`src/rtl/cmos_capture_frontend.sv`:
```
// CMOS camera capture front end: RGB565 byte pairing, 2x2 decimation,
// frame sequencing with post-reset settle skip and geometry checking.
module cmos_capture_frontend #(
    parameter int H_ACTIVE    = 640,
    parameter int V_ACTIVE    = 480,
    parameter int SKIP_FRAMES = 2
) (
    input  logic        pixel_clk_cmos_i,
    input  logic        reset_i,
    input  logic        vsync_cmos_i,
    input  logic        href_cmos_i,
    input  logic [7:0]  pixel_data_cmos_i,
    input  logic        enable_i,
    output logic        pixel_valid_o,
    output logic [15:0] pixel_data_o,
    output logic [16:0] write_address_o,
    output logic        frame_start_o,
    output logic        frame_done_o,
    output logic [7:0]  frame_count_o,
    output logic        line_error_o
);

    localparam logic [15:0] LINE_BYTES = 16'(2 * H_ACTIVE);
    localparam logic [15:0] H_PIX      = 16'(H_ACTIVE);
    localparam logic [15:0] V_LINES    = 16'(V_ACTIVE);
    localparam logic [16:0] ADDR_LAST  = 17'((H_ACTIVE / 2) * (V_ACTIVE / 2) - 1);
    localparam logic [7:0]  SKIP_INIT  = 8'(SKIP_FRAMES);

    typedef enum logic [1:0] {
        IDLE,
        VBLANK,
        SKIP,
        CAPTURE
    } state_t;

    state_t      state, state_nxt;
    logic        vsync_q, href_q;
    logic [7:0]  skip_cnt;
    logic [15:0] line_idx, pix_idx, byte_cnt;
    logic        phase;
    logic [7:0]  hi_byte;
    logic [16:0] addr_cnt;
    logic        frame_begin, frame_end, skip_dec;

    wire vsync_rise = vsync_cmos_i & ~vsync_q;
    wire vsync_fall = ~vsync_cmos_i & vsync_q;
    wire href_rise  = href_cmos_i & ~href_q;
    wire href_fall  = ~href_cmos_i & href_q;
    // A vsync rise ends the frame even with href still high.
    wire capturing  = (state == CAPTURE) & ~vsync_rise;

    wire emit = ~line_idx[0] & ~pix_idx[0] & (pix_idx < H_PIX) &
                (line_idx < V_LINES) & (addr_cnt <= ADDR_LAST);

    always_ff @(posedge pixel_clk_cmos_i or posedge reset_i) begin
        if (reset_i) begin
            state <= IDLE;
        end else begin
            state <= state_nxt;
        end
    end

    always_comb begin
        state_nxt   = state;
        frame_begin = 1'b0;
        frame_end   = 1'b0;
        skip_dec    = 1'b0;
        unique case (state)
            IDLE: begin
                if (vsync_rise) state_nxt = VBLANK;
            end
            VBLANK: begin
                if (vsync_fall) begin
                    if (skip_cnt != 8'd0) begin
                        state_nxt = SKIP;
                        skip_dec  = 1'b1;
                    end else if (enable_i) begin
                        state_nxt   = CAPTURE;
                        frame_begin = 1'b1;
                    end else begin
                        state_nxt = IDLE;
                    end
                end
            end
            SKIP: begin
                if (vsync_rise) state_nxt = VBLANK;
            end
            CAPTURE: begin
                if (vsync_rise) begin
                    state_nxt = VBLANK;
                    frame_end = 1'b1;
                end
            end
            default: state_nxt = IDLE;
        endcase
    end

    always_ff @(posedge pixel_clk_cmos_i or posedge reset_i) begin
        if (reset_i) begin
            // vsync_q starts high so a level already high at release is not an edge
            vsync_q         <= 1'b1;
            href_q          <= 1'b0;
            skip_cnt        <= SKIP_INIT;
            line_idx        <= '0;
            pix_idx         <= '0;
            byte_cnt        <= '0;
            phase           <= 1'b0;
            hi_byte         <= '0;
            addr_cnt        <= '0;
            pixel_valid_o   <= 1'b0;
            pixel_data_o    <= '0;
            write_address_o <= '0;
            frame_start_o   <= 1'b0;
            frame_done_o    <= 1'b0;
            frame_count_o   <= '0;
            line_error_o    <= 1'b0;
        end else begin
            vsync_q       <= vsync_cmos_i;
            href_q        <= href_cmos_i;
            pixel_valid_o <= 1'b0;
            frame_start_o <= frame_begin;
            frame_done_o  <= frame_end;
            if (skip_dec) skip_cnt <= skip_cnt - 8'd1;
            if (frame_begin) begin
                line_idx        <= '0;
                pix_idx         <= '0;
                byte_cnt        <= '0;
                phase           <= 1'b0;
                addr_cnt        <= '0;
                write_address_o <= '0;
                line_error_o    <= 1'b0;
            end
            if (frame_end) begin
                frame_count_o <= frame_count_o + 8'd1;
                if (line_idx != V_LINES) line_error_o <= 1'b1;
            end
            if (capturing) begin
                if (href_cmos_i) begin
                    if (href_rise) begin
                        hi_byte  <= pixel_data_cmos_i;
                        phase    <= 1'b1;
                        byte_cnt <= 16'd1;
                        pix_idx  <= '0;
                    end else begin
                        if (byte_cnt != 16'hffff) byte_cnt <= byte_cnt + 16'd1;
                        if (!phase) begin
                            hi_byte <= pixel_data_cmos_i;
                            phase   <= 1'b1;
                        end else begin
                            phase   <= 1'b0;
                            pix_idx <= pix_idx + 16'd1;
                            if (emit) begin
                                pixel_valid_o   <= 1'b1;
                                pixel_data_o    <= {hi_byte, pixel_data_cmos_i};
                                write_address_o <= addr_cnt;
                                addr_cnt        <= addr_cnt + 17'd1;
                            end
                        end
                    end
                end else if (href_fall) begin
                    if (byte_cnt != LINE_BYTES) line_error_o <= 1'b1;
                    line_idx <= line_idx + 16'd1;
                    phase    <= 1'b0;
                end
            end
        end
    end

endmodule

```
`config.mk`:
```
export PLATFORM = ihp-sg13g2
export DESIGN_NAME = cmos_capture_frontend
export DESIGN_NICKNAME = d
export VERILOG_FILES = /design/src/rtl/cmos_capture_frontend.sv
export SDC_FILE = /design/constraint.sdc
export NUM_CORES = 1
export LEC_CHECK = 0
export ABC_CLOCK_PERIOD_IN_PS = 6200
export BUFFER_PORTS_ARGS = -buffer_cell sg13g2_buf_1
export CAP_MARGIN = 20
export CORE_AREA = 18 18 165 168
export CTS_BUF_LIST = sg13g2_buf_4 sg13g2_buf_8
export CTS_CLUSTER_DIAMETER = 100
export DETAILED_ROUTE_END_ITERATION = 10
export DIE_AREA = 0 0 183 186
export PLACE_DENSITY = 0.79
export SETUP_SLACK_MARGIN = 0.02
export SLEW_MARGIN = 20
export SYNTH_ARGS = -nofsm -noshare
export SYNTH_HDL_FRONTEND = slang
export SYNTH_SLANG_ARGS = --single-unit
export TNS_END_PERCENT = 30
```
`constraint.sdc`:
```
create_clock -name pixel_clk_cmos_i -period 6.2 [get_ports pixel_clk_cmos_i]
set_clock_uncertainty 0.2 [all_clocks]
set_input_delay 0.93 -clock pixel_clk_cmos_i [delete_from_list [all_inputs] [get_ports pixel_clk_cmos_i]]
set_output_delay 0.93 -clock pixel_clk_cmos_i [all_outputs]
set_load 0.05 [all_outputs]
```
==> impl_summary.md, run 1 <==
Drt
The number of DRC violations after detailed routing is 0. The first detailed-routing pass ran for 5 iterations. The average detailed-routed wire length per instance is ~27 um. In this run, the number of DRC markers left after iteration 0 of detailed routing was between 300 and 400. The routed layout has a little over 5k vias. Using the TritonRoute via totals, the vias-per-cell ratio works out to 6.66. The detail route stage leaves a number of antenna-violating nets equal to 0. The final wirelength is ~20 mm.

Clocking
CTS placed an instance of buf_8 at the clock tree root. The CTS buffer count is 49. In this run, post-CTS repair resized a total of 0 instances. In this run the number of H-tree levels came out at 5. The quantity of hold-fixing buffers added after cts is 0.

The number of setup buffers added after CTS is 0. Clock latency on the worst-skew pair, taken at its later pin, is about 300 ps. The number of buffers on the longest clock path is 3. Clock-pin slew was measured on the worst setup and hold paths at ~20 ps. The clock tree from TritonCTS is built. The clock net in this run drives a total of between 100 and 150 sinks.

Cells and area
In the final layout, the share of cells above drive strength 1 is between 8 and 9%. From synthesis to final layout, the design area changed by 12.0%. The final non-filler cell area is about 13000 um^2.

Counting the fill cells in the layout gives 1071. In the final design database the tool counted 774 nets. The antenna cell count is 0.

The utilization after layout is between 60% and 70%.

STA
The worst path needs around 2800 ps of the cycle, external delays included. The number of slew-limit violations in the final report is 0. Setup slack closes at about 3400 ps. For the pin with the worst max-slew slack, the measured transition is between 400 and 500 ps.

For the final routed database, the setup TNS stands at 0 ps. The relative max-transition margin is 83.0%. The number of setup violations in the final report is 0.

The number of hold violations in the final report was 0. The max-fanout violation count was 1. The maximum frequency from static timing analysis is around 360 MHz. Setup repair after global routing left no endpoint under its margin.

In the finished design, the share of the clock period the worst path needs comes to roughly 45%.

Floorplanning
The total number of placement rows is 39. The initial core utilization is between 50% and 60%. The total area inside the core boundary comes to 21600 um^2. The tap cell count is 0.

The width of the die is between 150 and 200 um. The full die area is ~34000 um^2. In this run the vertical extent of the chip is between 150 and 200 um. The I/O pin total is 58.

Global routing
The initial antenna violation count is 0. The total overflow left after global routing is 0. The wire length of the first global-routing pass is 32.8 mm.

The global-route usage over all layers is 8.24%. The largest net degree at the start of global routing is 17. The number of global-route vias before repair came to just over 5k.

Power and ir drop
The peak supply drop is 4.55 mV. For this design the static power due to leakage is roughly 600 nW. The clock network accounts for 33.2% of the total power. Registers are responsible for 54.7% of the overall power.

The internal power is around 2.0 mW. The switching power summed over all nets is roughly 560 uW. The share of power burned in combinational logic is between 10% and 20%.

The power density over the cells is 198 nW/um^2. Net switching is about 22% of the power.

Setup path
On the worst path, the slowest cell contributes a delay of between 300 and 400 ps. The cell type group with the largest total delay on the critical path is simple AND/OR/NAND/NOR gates. The required arrival time at the worst endpoint is 6180 ps. The cell that appears most often on the critical path is buf_1. Traced cell by cell, the critical path runs through buf_1 -> and2_1 -> nand4_1 -> nor4_2 -> nand2_2 -> buf_1 -> buf_1 -> buf_1 -> mux2_1.

The count of buffering cells on the critical path with inverters included is 4. STA classifies the critical path startpoint as an input port. Data arrives at the worst endpoint at approximately 2800 ps. Along the worst path, the maximum fanout reaches 8.

By startpoint and endpoint, the worst setup path is classified as input port to flip-flop. Among all stages on the critical path, the largest delay is contributed by nand4_1. STA classifies the critical path endpoint as a flip-flop.

Synth
The synthesized instance count is 654. The number of nets produced by synthesis is around 670. The cell area after synthesis is roughly 12000 um^2. Sorting the synthesized cells by how often they occur yields dfrbpq_1, o21ai_1, nand3_1. After synthesis, the cell types taking the most area are dfrbpq_1, o21ai_1, nand3_1. The predominant post-synthesis flop cell is dfrbpq_1. The number of different library cells in the post-synthesis netlist is 35.

After synthesis, the mean cell area works out to roughly 18 um^2. The synthesized design contains ~130 register bits. The count of warnings emitted by yosys is 1. The largest area contributor in the synthesized netlist is dfrbpq_1. The fraction of post-synthesis cell area in the top cell type by area is a little under three fifths.

The share of the Yosys chip area taken by registers is between 50% and 60%. The most frequent cell after synthesis is dfrbpq_1.

Status
The flow ran to the end, but the final reports show violations. The checks that failed: fanout limit.

Flow run
Across the run, the number of max-cap violations was 0.

Worst hold path
The class of the tightest hold or removal check is flip-flop to flip-flop.

Place
The half-perimeter wire length after placement is between 10 and 15 mm. Summing all placed instances gives a cell area of around 12000 um^2. The last weighted congestion value of the routability-driven placer is 0.464. The count of port buffers added during placement is 57.

Before CTS, the worst setup slack after placement is 3130 ps.
==> area by class of cell <==
type	count	area (um^2)	area share [%]
flip-flops and latches	131	6420	49.1
multi-input cells	443	4550	34.8
clock buffers	49	1160	8.85
repair buffers	103	748	5.72
inverters	33	180	1.37
clock inverters	3	16.3	0.125
==> per-layer routing <==
metal   routed length [um]  GRT usage, %  part of all wire (%)
Metal5                   0             0                     0
Metal4                 862         0.364                   4.3
Metal3                8460          12.2                    42
Metal2               10900          21.7                    54
==> final timing paths <==
kind,startpoint,endpoint,slack [ps],cells past startpoint
worst min register to register,frame_count_o[7]$_DFFE_PP0P_,frame_count_o[7]$_DFFE_PP0P_,80,1
max in group asynchronous,reset_i,write_address_o[5]$_DFF_PP0_,3860,7
worst min-delay path,frame_count_o[7]$_DFFE_PP0P_,frame_count_o[7]$_DFFE_PP0P_,80,1
min in group asynchronous,reset_i,frame_count_o[2]$_DFFE_PP0P_,770,2
worst max-delay path,href_cmos_i,pixel_data_o[0]$_DFFE_PP0P_,3400,9
worst max register to register,href_q$_DFF_PP0_,pixel_data_o[0]$_DFFE_PP0P_,3900,8
==> through the flow <==
stage          hold WS [ps]  total power [mW]  instances
6_report               75.9              2.59        762
5_1_grt                97.9              2.67        762
4_1_cts                80.9              2.59        762
3_5_place_dp           72.3              1.73        710
3_3_place_gp           65.8              1.71        710
2_1_floorplan          53.8              1.66        654
==> placed cells by master, fill, tap and decap left out <==
cell type / n
nand4_1: 28
or4_1: 1
and3_1: 4
a22oi_1: 2
nor3_1: 10
a221oi_1: 5
nand2_1: 46
and4_1: 6
dfrbpq_1: 131
o21ai_1: 79
or2_1: 1
nand3_1: 64
buf_8: 49
buf_1: 103
inv_1: 36
nor2b_1: 5
xor2_1: 7
a21o_1: 7
mux2_1: 31
nor4_1: 14
nor4_2: 4
and2_2: 1
nand2_2: 1
and2_1: 19
nand2b_1: 7
nand3b_1: 6
xnor2_1: 14
nor3_2: 1
or3_1: 2
and3_2: 4
nor2_2: 1
a21oi_1: 32
nor2_1: 41
==> power groups by stage <==
| stage | registers, mW | clock network (mW) | logic (mW) |
|---|---|---|---|
| 3_5_place_dp | 1.42 | 0 | 0.311 |
| 4_1_cts | 1.41 | 0.865 | 0.315 |
| 5_1_grt | 1.43 | 0.906 | 0.343 |
| 6_report | 1.41 | 0.859 | 0.313 |
| 3_3_place_gp | 1.41 | 0 | 0.302 |
| 2_1_floorplan | 1.45 | 0 | 0.209 |
==> sequential cells by signal (all words and copies together), names as in the netlist, 2 cells and up <==
name / cells
pix_idx: 16
state: 2
byte_cnt: 16
line_idx: 16
frame_count_o: 8
hi_byte: 8
pixel_data_o: 16
skip_cnt: 8
addr_cnt: 17
write_address_o: 17
==> cells by family (layout without fill, tap and decap cells) <==
kind of cell,after synthesis,count (layout),synth area share (%)
DFF,131,131,55.0
AOI/OAI and AO/OA,125,125,10.2
buffers and inverters,80,188,5.97
xor gates and xnor gates,21,21,2.61
and+or+nand+nor,266,266,21.4
muxes,31,31,4.82
Note: power is estimated with default switching activity, not from simulation.
==> inputs of run 2 (changes only) <==
- ABC_CLOCK_PERIOD_IN_PS: 6200 -> 2500
- PLACE_DENSITY: 0.79 -> 0.82
- clock period: 6.2 -> 2.5 ns (I/O delays scaled with it)
==> run 2 against run 1 <==
Effect of this change: the run still ends with fanout limit unresolved; first-iteration DRC count shrank 1.3%; worst setup slack lost 2900 ps; hold slack lost 45 ps; sequential share of layout area shrank 0.16 points.
==> impl_summary.md, run 2 (synthesis results as in run 1) <==
Status
The run finished, with violations left. The checks that failed: fanout limit.

Drt
The final antenna-violating net count came to 0 (unchanged). The total iterations of the first detailed-routing run was 4 (-1). The post-detailed-route via-to-cell ratio came to 6.79 (+1.9%). The via count is 5205 (+2.5%).

The number of DRC violations after detailed routing is 0 (unchanged). The final wirelength is 20.4 mm (+1.0%). The average detailed-routed wire length per instance was 26.7 um (+0.36%). The number of DRC violations after detailed-routing iteration 0 came to 387 (-1.3%).

Cells and area
The antenna cell count came to 0 (unchanged). The filler cell count in the final layout is 1040 (-2.9%). The largest registers in the layout are addr_cnt: 17 flops, write_address_o: 17 flops. The proportion of layout cells with a drive suffix above 1 was 8.34% (+0.34 points). In the layout the commonest cells are dfrbpq_1, buf_1, o21ai_1, nand3_1, buf_8. The area added between synthesis and finish is 12.4%. The commonest non-fill, non-tap cell in the layout is dfrbpq_1. The final net count was 779 (+0.65%). The number of standard cells in the layout, taps in and fillers out is 767 (+0.66%).

Global routing
The largest net degree at the start of global routing is 17 (unchanged). The overall overflow remaining after global route was 0 (unchanged). The global-route usage over all layers is 8.47% (+0.24 points). The wire length of the first global-routing pass is 33.7 mm (+2.8%).

The initial antenna violation count is 0 (unchanged). The number of global-route vias before repair is 5177 (+0.31%).

Setup path
The signal arrival time at the worst endpoint came to 1930 ps (-850 ps). The count of buffering cells on the critical path with inverters included is 2 (-2). STA classifies the critical path startpoint as a flip-flop. The worst register-to-register path ends at write_address_o[8]$_DFF_PP0_. The setup slack of the worst register-to-register path is 540 ps (-3360 ps). The worst reg2reg path depth was 7 (-1). The highest cell delay on the worst timing path is 330 ps (-50 ps). The required arrival time at the worst endpoint is 2470 ps (-3710 ps). The slowest stage of the critical path is the nor4_2 cell. The worst-path maximum fanout was 7 (-1). STA classifies the critical path endpoint as a flip-flop. The signal on the critical path passes through nor4_2 -> nand4_1 -> nor4_2 -> nand2_2 -> buf_1 -> buf_1 -> o21ai_1.

The reg-to-reg startpoint is pix_idx[11]$_DFF_PP0_. The class of the most critical setup path is flip-flop to flip-flop. In this design, the largest share of critical-path delay is due to simple AND/OR/NAND/NOR gates.

Clocking
TritonCTS built the clock tree. The CTS buffer count is 49 (unchanged). The quantity of gates resized following cts was 0 (unchanged). The clock-pin slew on the worst setup and hold paths is 20 ps (about the same). The worst-skew pair later-pin latency was 300 ps (about the same). The maximum level of the CTS H-tree came to 5 (unchanged). The number of setup buffers added after CTS came to 0 (unchanged). The quantity of hold-fixing buffers added after cts was 0 (unchanged).

The total number of clock tree sinks came to 131 (unchanged). The master cell of the clock root buffer is buf_8. The number of buffers on the longest clock path is 3 (unchanged).

Worst hold path
The worst hold path cell count is 1 (unchanged). The class of the tightest hold or removal check is input port to flip-flop. The worst hold path terminates at href_q$_DFF_PP0_.

The hold path startpoint is href_cmos_i.

Power and ir drop
The peak supply drop was 6.79 mV (+49%). The standby leakage power is 621 nW (+0.57%). The power density over the cells is 488 nW/um^2 (+150%). The post-route total power is 6.39 mW (+150%).

Flow run
The total of max-cap violations came to 0 (unchanged).

STA
The total negative setup slack was 0 ps (unchanged). The transition time of the tightest slew-check pin is 361 ps (-65.8 ps). The max-fanout violation count was 1 (unchanged). The worst hold-check slack is 30.8 ps (-45.2 ps). The relative max-transition margin is 85.6% (+2.6 points).

The ratio of final minimum period to clock period is 78.4%. The number of hold violations in the final report was 0 (unchanged). The clock period minus worst slack is 1960 ps. Setup repair after global routing left no endpoint under its margin. The maximum frequency from static timing analysis is approximately 500 MHz. The number of slew-limit violations in the final report came to 0 (unchanged). The number of setup violations in the final report is 0 (unchanged).

Floorplanning
The full die area is 34000 um^2 (unchanged). The initial core utilization was 54.0% (unchanged). The I/O pin total came to 58 (unchanged). The height of the die is 186 um (unchanged). The width of the die is 183 um (unchanged). The total core area is 21600 um^2 (unchanged).

The total number of placement rows is 39 (unchanged). The tap cell count is 0 (unchanged).

Place
The count of port buffers added during placement came to 57 (unchanged). The number of placed instances, taps included was 715 (+0.70%). The half-perimeter wire length after placement is 15.0 mm (+2.3%). The last weighted congestion value of the routability-driven placer came to 0.482 (+3.7%).
-- run 2: metal layers --
layer,routed length (um),global-route usage (%)
Metal2,10800,22.8
Metal3,8750,12.4
Metal4,866,0.0539
Metal5,25,0
-- run 2: worst max path at each step --
stage | startpoint | end | cells after the start
after floorplan | reset_i | addr_cnt[0]$_DFF_PP0_ | 1
after global placement | href_cmos_i | write_address_o[15]$_DFF_PP0_ | 8
after detailed placement | href_cmos_i | write_address_o[7]$_DFF_PP0_ | 8
after CTS | href_q$_DFF_PP0_ | write_address_o[7]$_DFF_PP0_ | 7
after global routing | href_q$_DFF_PP0_ | write_address_o[15]$_DFF_PP0_ | 7
final | pix_idx[11]$_DFF_PP0_ | write_address_o[8]$_DFF_PP0_ | 7
-- run 2: where the power goes --
part | internal, mW | switching [mW] | total (mW)
logic | 0.277 | 0.507 | 0.784
registers | 3.32 | 0.187 | 3.50
clock network | 1.43 | 0.673 | 2.11
-- run 2: cell type report --
class	count	area (um^2)	share of cell area, %
repair buffers	108	787	6.01
clock buffers	49	1160	8.82
clock inverters	3	16.3	0.125
flip-flops and latches	131	6420	49.0
inverters	33	181	1.38
multi-input cells	443	4550	34.7
-- run 2: per-stage QoR --
step	worst slack (ps)	area, um^2	utilization, %
after CTS	556	13100	60.7
after global routing	373	13100	60.7
after floorplan	571	11700	-
after detailed placement	291	11900	55.3
after global placement	461	11900	55.3
final	541	13100	60.7
==> inputs of run 3 (changes only) <==
- ABC_AREA: unset -> 1
- ABC_CLOCK_PERIOD_IN_PS: 2500 -> 2000
- CORE_AREA: 18 18 165 168 -> 18 18 163 166
- DIE_AREA: 0 0 183 186 -> 0 0 181 184
- PLACE_DENSITY: 0.82 -> 0.79
- clock period: 2.5 -> 2 ns (I/O delays scaled with it)
==> run 3 against run 2 <==
Effect of this change: sequential power up 20%; the run still ends with fanout limit unresolved; power is 20% higher; critical path type is now input port to flip-flop; utilization is 4.2 points higher; critical path depth rose by 4; critical endpoint is now pix_idx[11]$_DFF_PP0_; largest cell class unchanged.
==> impl_summary.md, run 3 <==
Cells and area
The filler cell count in the final layout is 1024 (-1.5%). The final non-filler cell area is 13500 um^2 (+2.7%). The antenna cell count is 0 (unchanged). The area added between synthesis and finish is 18.8%. The area of the multi-input gates is 4160 um^2 (-8.6%).

The commonest non-fill, non-tap cell in the layout is dfrbpq_1. Leaving out fill and tap cells, the most frequent cells in the layout are dfrbpq_1, buf_1, inv_1, nand2_1, o21ai_1. The utilization after layout was 64.9% (+4.2 points). The proportion of layout cells with a drive suffix above 1 is 8.41% (+0.064 points). The final net count is 904 (+16%). The area used by sequential logic in the layout is 6420 um^2 (unchanged). In the final layout, the registers with the most flip-flops are addr_cnt: 17 flops, write_address_o: 17 flops.

The number of standard cells in the layout, taps in and fillers out is 892 (+16%).

Status
The run finished, with violations left. The final reports fail on fanout limit.

Synth
After synthesis, the cell types taking the most area are dfrbpq_1, nand2_1, o21ai_1. The xor and xnor area share after synthesis is 1.41% (-1.2 points). The mean instance size in the synthesized netlist is 15.7 um^2 (-12%). The total of flip-flops plus latches after synthesis is 131 (unchanged). The count of warnings emitted by yosys is 1 (unchanged). The synthesized instance count is 720 (+10%). Counting instances in the post-synthesis netlist gives the leading cell types as dfrbpq_1, inv_1, nand2_1. The number of nets produced by synthesis is 733 (+9.9%).

The sequential share of the synthesized area came to 56.6% (+1.6 points). The predominant post-synthesis flop cell is dfrbpq_1. After synthesis, the largest family of logic cells by area is simple AND/OR/NAND/NOR gates.

dfrbpq_1 is the most common cell in the netlist. The simple-gate share of the synthesized area was 22.1% (+0.71 points). The proportion of synthesized area in mux cells is 1.28% (-3.5 points). The largest area contributor in the synthesized netlist is dfrbpq_1. The compound-cell area share of the yosys netlist is 11.7% (+1.5 points). The cell area after synthesis is 11300 um^2 (-2.8%). The number of different library cells in the post-synthesis netlist was 28 (-20%). The fraction of post-synthesis cell area in the top cell type by area was 56.6% (+1.6 points).

Setup path
Walking the worst path, the cells encountered are buf_1 -> dlygate4sd3_1 -> inv_1 -> nand3b_1 -> nor2_1 -> nor2b_1 -> buf_1 -> nor2_1 -> buf_1 -> a22oi_1 -> o21ai_1. STA classifies the critical path endpoint as a flip-flop. The critical path startpoint category is an input port. The cell type group with the largest total delay on the critical path is buffers and inverters. By instance count, the cell type seen most on the critical path is buf_1. The slowest stage of the critical path belongs to the cell dlygate4sd3_1.

The highest cell delay on the worst timing path is 380 ps (+50 ps). The worst reg2reg path depth came to 11 (+4). The total stage count of the critical path is 11 (+4). The signal arrival time at the worst endpoint is 1880 ps (-50 ps). The required arrival time at the worst endpoint is 1960 ps (-510 ps).

The class of the most critical setup path is input port to flip-flop. The count of buffering cells on the critical path with inverters included is 5 (+3). The worst-path maximum fanout was 7 (unchanged).

Power and ir drop
The switching share of power is 20.4% (-0.95 points). The peak supply drop is 6.54 mV (-3.7%). The share of power burned in combinational logic came to 10.9% (-1.4 points). The part of the total power dissipated in the clock network was 34.4% (+1.5 points). The switching power summed over all nets is 1.57 mW (+15%). The post-route total power was 7.70 mW (+20%). The power density over the cells is 572 nW/um^2 (+17%). The register share of total power is 54.6% (-0.2 points). The internal power is 6.13 mW (+22%).

The standby leakage power is 538 nW (-13%).

Global routing
The Metal3 routing resource usage after global routing is 12.7% (+0.34 points). The number of global-route vias before repair was 5480 (+5.9%). The wire length of the first global-routing pass came to 34.2 mm (+1.4%).

The routing layer with the top usage in global route is Metal2. The largest net degree at the start of global routing is 17 (unchanged). The overall overflow remaining after global route came to 0 (unchanged). The initial antenna violation count came to 0 (unchanged).

The Metal2 global-route usage is 22.4% (-0.35 points). The global-route usage over all layers is 8.49% (+0.015 points). The global-route track usage on Metal4 is 0.0410% (-0.013 points).

Drt
The average detailed-routed wire length per instance is 23.2 um (-13%). The final wirelength came to 20.7 mm (+1.2%). The number of DRC violations after detailed-routing iteration 0 is 375 (-3.1%). The via count is 5501 (+5.7%). The number of DRC violations after detailed routing is 0 (unchanged). The post-detailed-route via-to-cell ratio came to 6.17 (-9.1%).

The total iterations of the first detailed-routing run is 5 (+1). The final antenna-violating net count is 0 (unchanged).

Flow run
The total of max-cap violations is 0 (unchanged).

Floorplanning
The full die area is 33300 um^2 (-2.2%). The initial core utilization came to 54.6% (+0.59 points). The total core area is 20800 um^2 (-3.8%). The height of the die was 184 um (-1.1%). The I/O pin total was 58 (unchanged). The total number of placement rows is 38 (-2.6%). The tap cell count is 0 (unchanged).

The width of the die came to 181 um (-1.1%).

STA
The final worst setup slack is 83.0 ps (-458 ps). Setup repair after global routing could not meet its margin everywhere. Dividing the final minimum period by the clock period gives a little over nine tenths. The clock period minus worst slack is ~1900 ps.

The max-fanout violation count is 1 (unchanged). The relative max-transition margin came to 86.0% (+0.38 points). The total negative setup slack is 0 ps (unchanged). The maximum frequency from static timing analysis is approximately 520 MHz. The worst hold-check slack is 14.9 ps (-15.9 ps). The number of slew-limit violations in the final report is 0 (unchanged).

The number of hold violations in the final report came to 0 (unchanged). The number of setup violations in the final report is 0 (unchanged). The transition time of the tightest slew-check pin was 351 ps (-9.49 ps).

Place
The half-perimeter wire length after placement is 15.2 mm (+1.6%). The count of port buffers added during placement is 57 (unchanged). The number of placed instances, taps included is 826 (+16%). The cell area after placement is 12100 um^2 (+1.5%). The last weighted congestion value of the routability-driven placer is 0.512 (+6.4%). The worst setup timing slack at the placement stage is 113 ps (-178 ps).

Clocking
The cell sitting at the root of the clock tree is a buf_8. The clock-pin slew on the worst setup and hold paths is 30 ps (about the same). The worst-skew pair later-pin latency is 290 ps (about the same). The clock tree from TritonCTS is built.

The total number of clock tree sinks was 131 (unchanged). The number of buffers on the longest clock path is 3 (unchanged). The CTS buffer count came to 49 (unchanged).

The maximum level of the CTS H-tree is 5 (unchanged).

Worst hold path
The path class of the tightest hold or removal check is input port to flip-flop. The worst hold path cell count is 3 (+2).
## run 3: final cells by class
cell class              instances  share of cell area, %
clock buffers                  49                   8.58
clock inverters                 3                  0.121
inverters                     109                   4.42
multi-input cells             457                   30.9
flip-flops and latches        131                   47.7
repair buffers                143                   8.34
## run 3: routing by layer
| layer | wire (um) | part of all wire (%) |
|---|---|---|
| Metal2 | 11000 | 53 |
| Metal3 | 8870 | 43 |
| Metal4 | 759 | 3.7 |
| Metal5 | 5 | 0.024 |
## run 3: logic make-up (layout without fill, tap and decap cells)
kind of cell	after synthesis	in the layout
and+or+nand+nor	298	298
xor gates and xnor gates	11	11
AOI/OAI and AO/OA	140	140
buffers and inverters	132	304
muxes	8	8
DFF	131	131
## run 3: worst reg2reg max path, stage by stage (launching register included)
cell and delay (ps):
dfrbpq_1 190, nand2_1 100, nor3_2 120, nand2_1 130, nor2_1 110, nand2_1 120, nor2_2 110, nand3_1 160
nor3_1 150, nand3_1 160, nand2b_1 110, nand2_1 40
## run 3: worst paths after layout
| path | slack (ps) | startpoint | end |
|---|---|---|---|
| hold / removal | 10 | pixel_data_cmos_i[2] | pixel_data_o[2]$_DFFE_PP0P_ |
| min in group asynchronous | 70 | reset_i | addr_cnt[4]$_DFF_PP0_ |
| hold reg to reg | 80 | frame_count_o[7]$_DFFE_PP0P_ | frame_count_o[7]$_DFFE_PP0P_ |
| setup / recovery | 80 | vsync_cmos_i | pix_idx[11]$_DFF_PP0_ |
| max in group asynchronous | 980 | reset_i | skip_cnt[6]$_DFFE_PP0P_ |
| setup reg to reg | 180 | addr_cnt[1]$_DFF_PP0_ | addr_cnt[15]$_DFF_PP0_ |
## run 3: power groups by stage
stage          Clock (mW)  Combinational, mW  Sequential [mW]
2_1_floorplan           0              0.528             4.27
3_3_place_gp            0              0.777             4.21
3_5_place_dp            0              0.814             4.23
4_1_cts              2.67              0.833             4.21
5_1_grt              2.81              0.936             4.24
6_report             2.65              0.840             4.21
## run 3: what timing repair did
action / in CTS / in global routing
setup buffers: 0 / 9
hold buffers: 5 / 0
hold endpoints to repair: 7 / 0
endpoints found under the setup margin: 0 / 25
resized for setup: 0 / 5
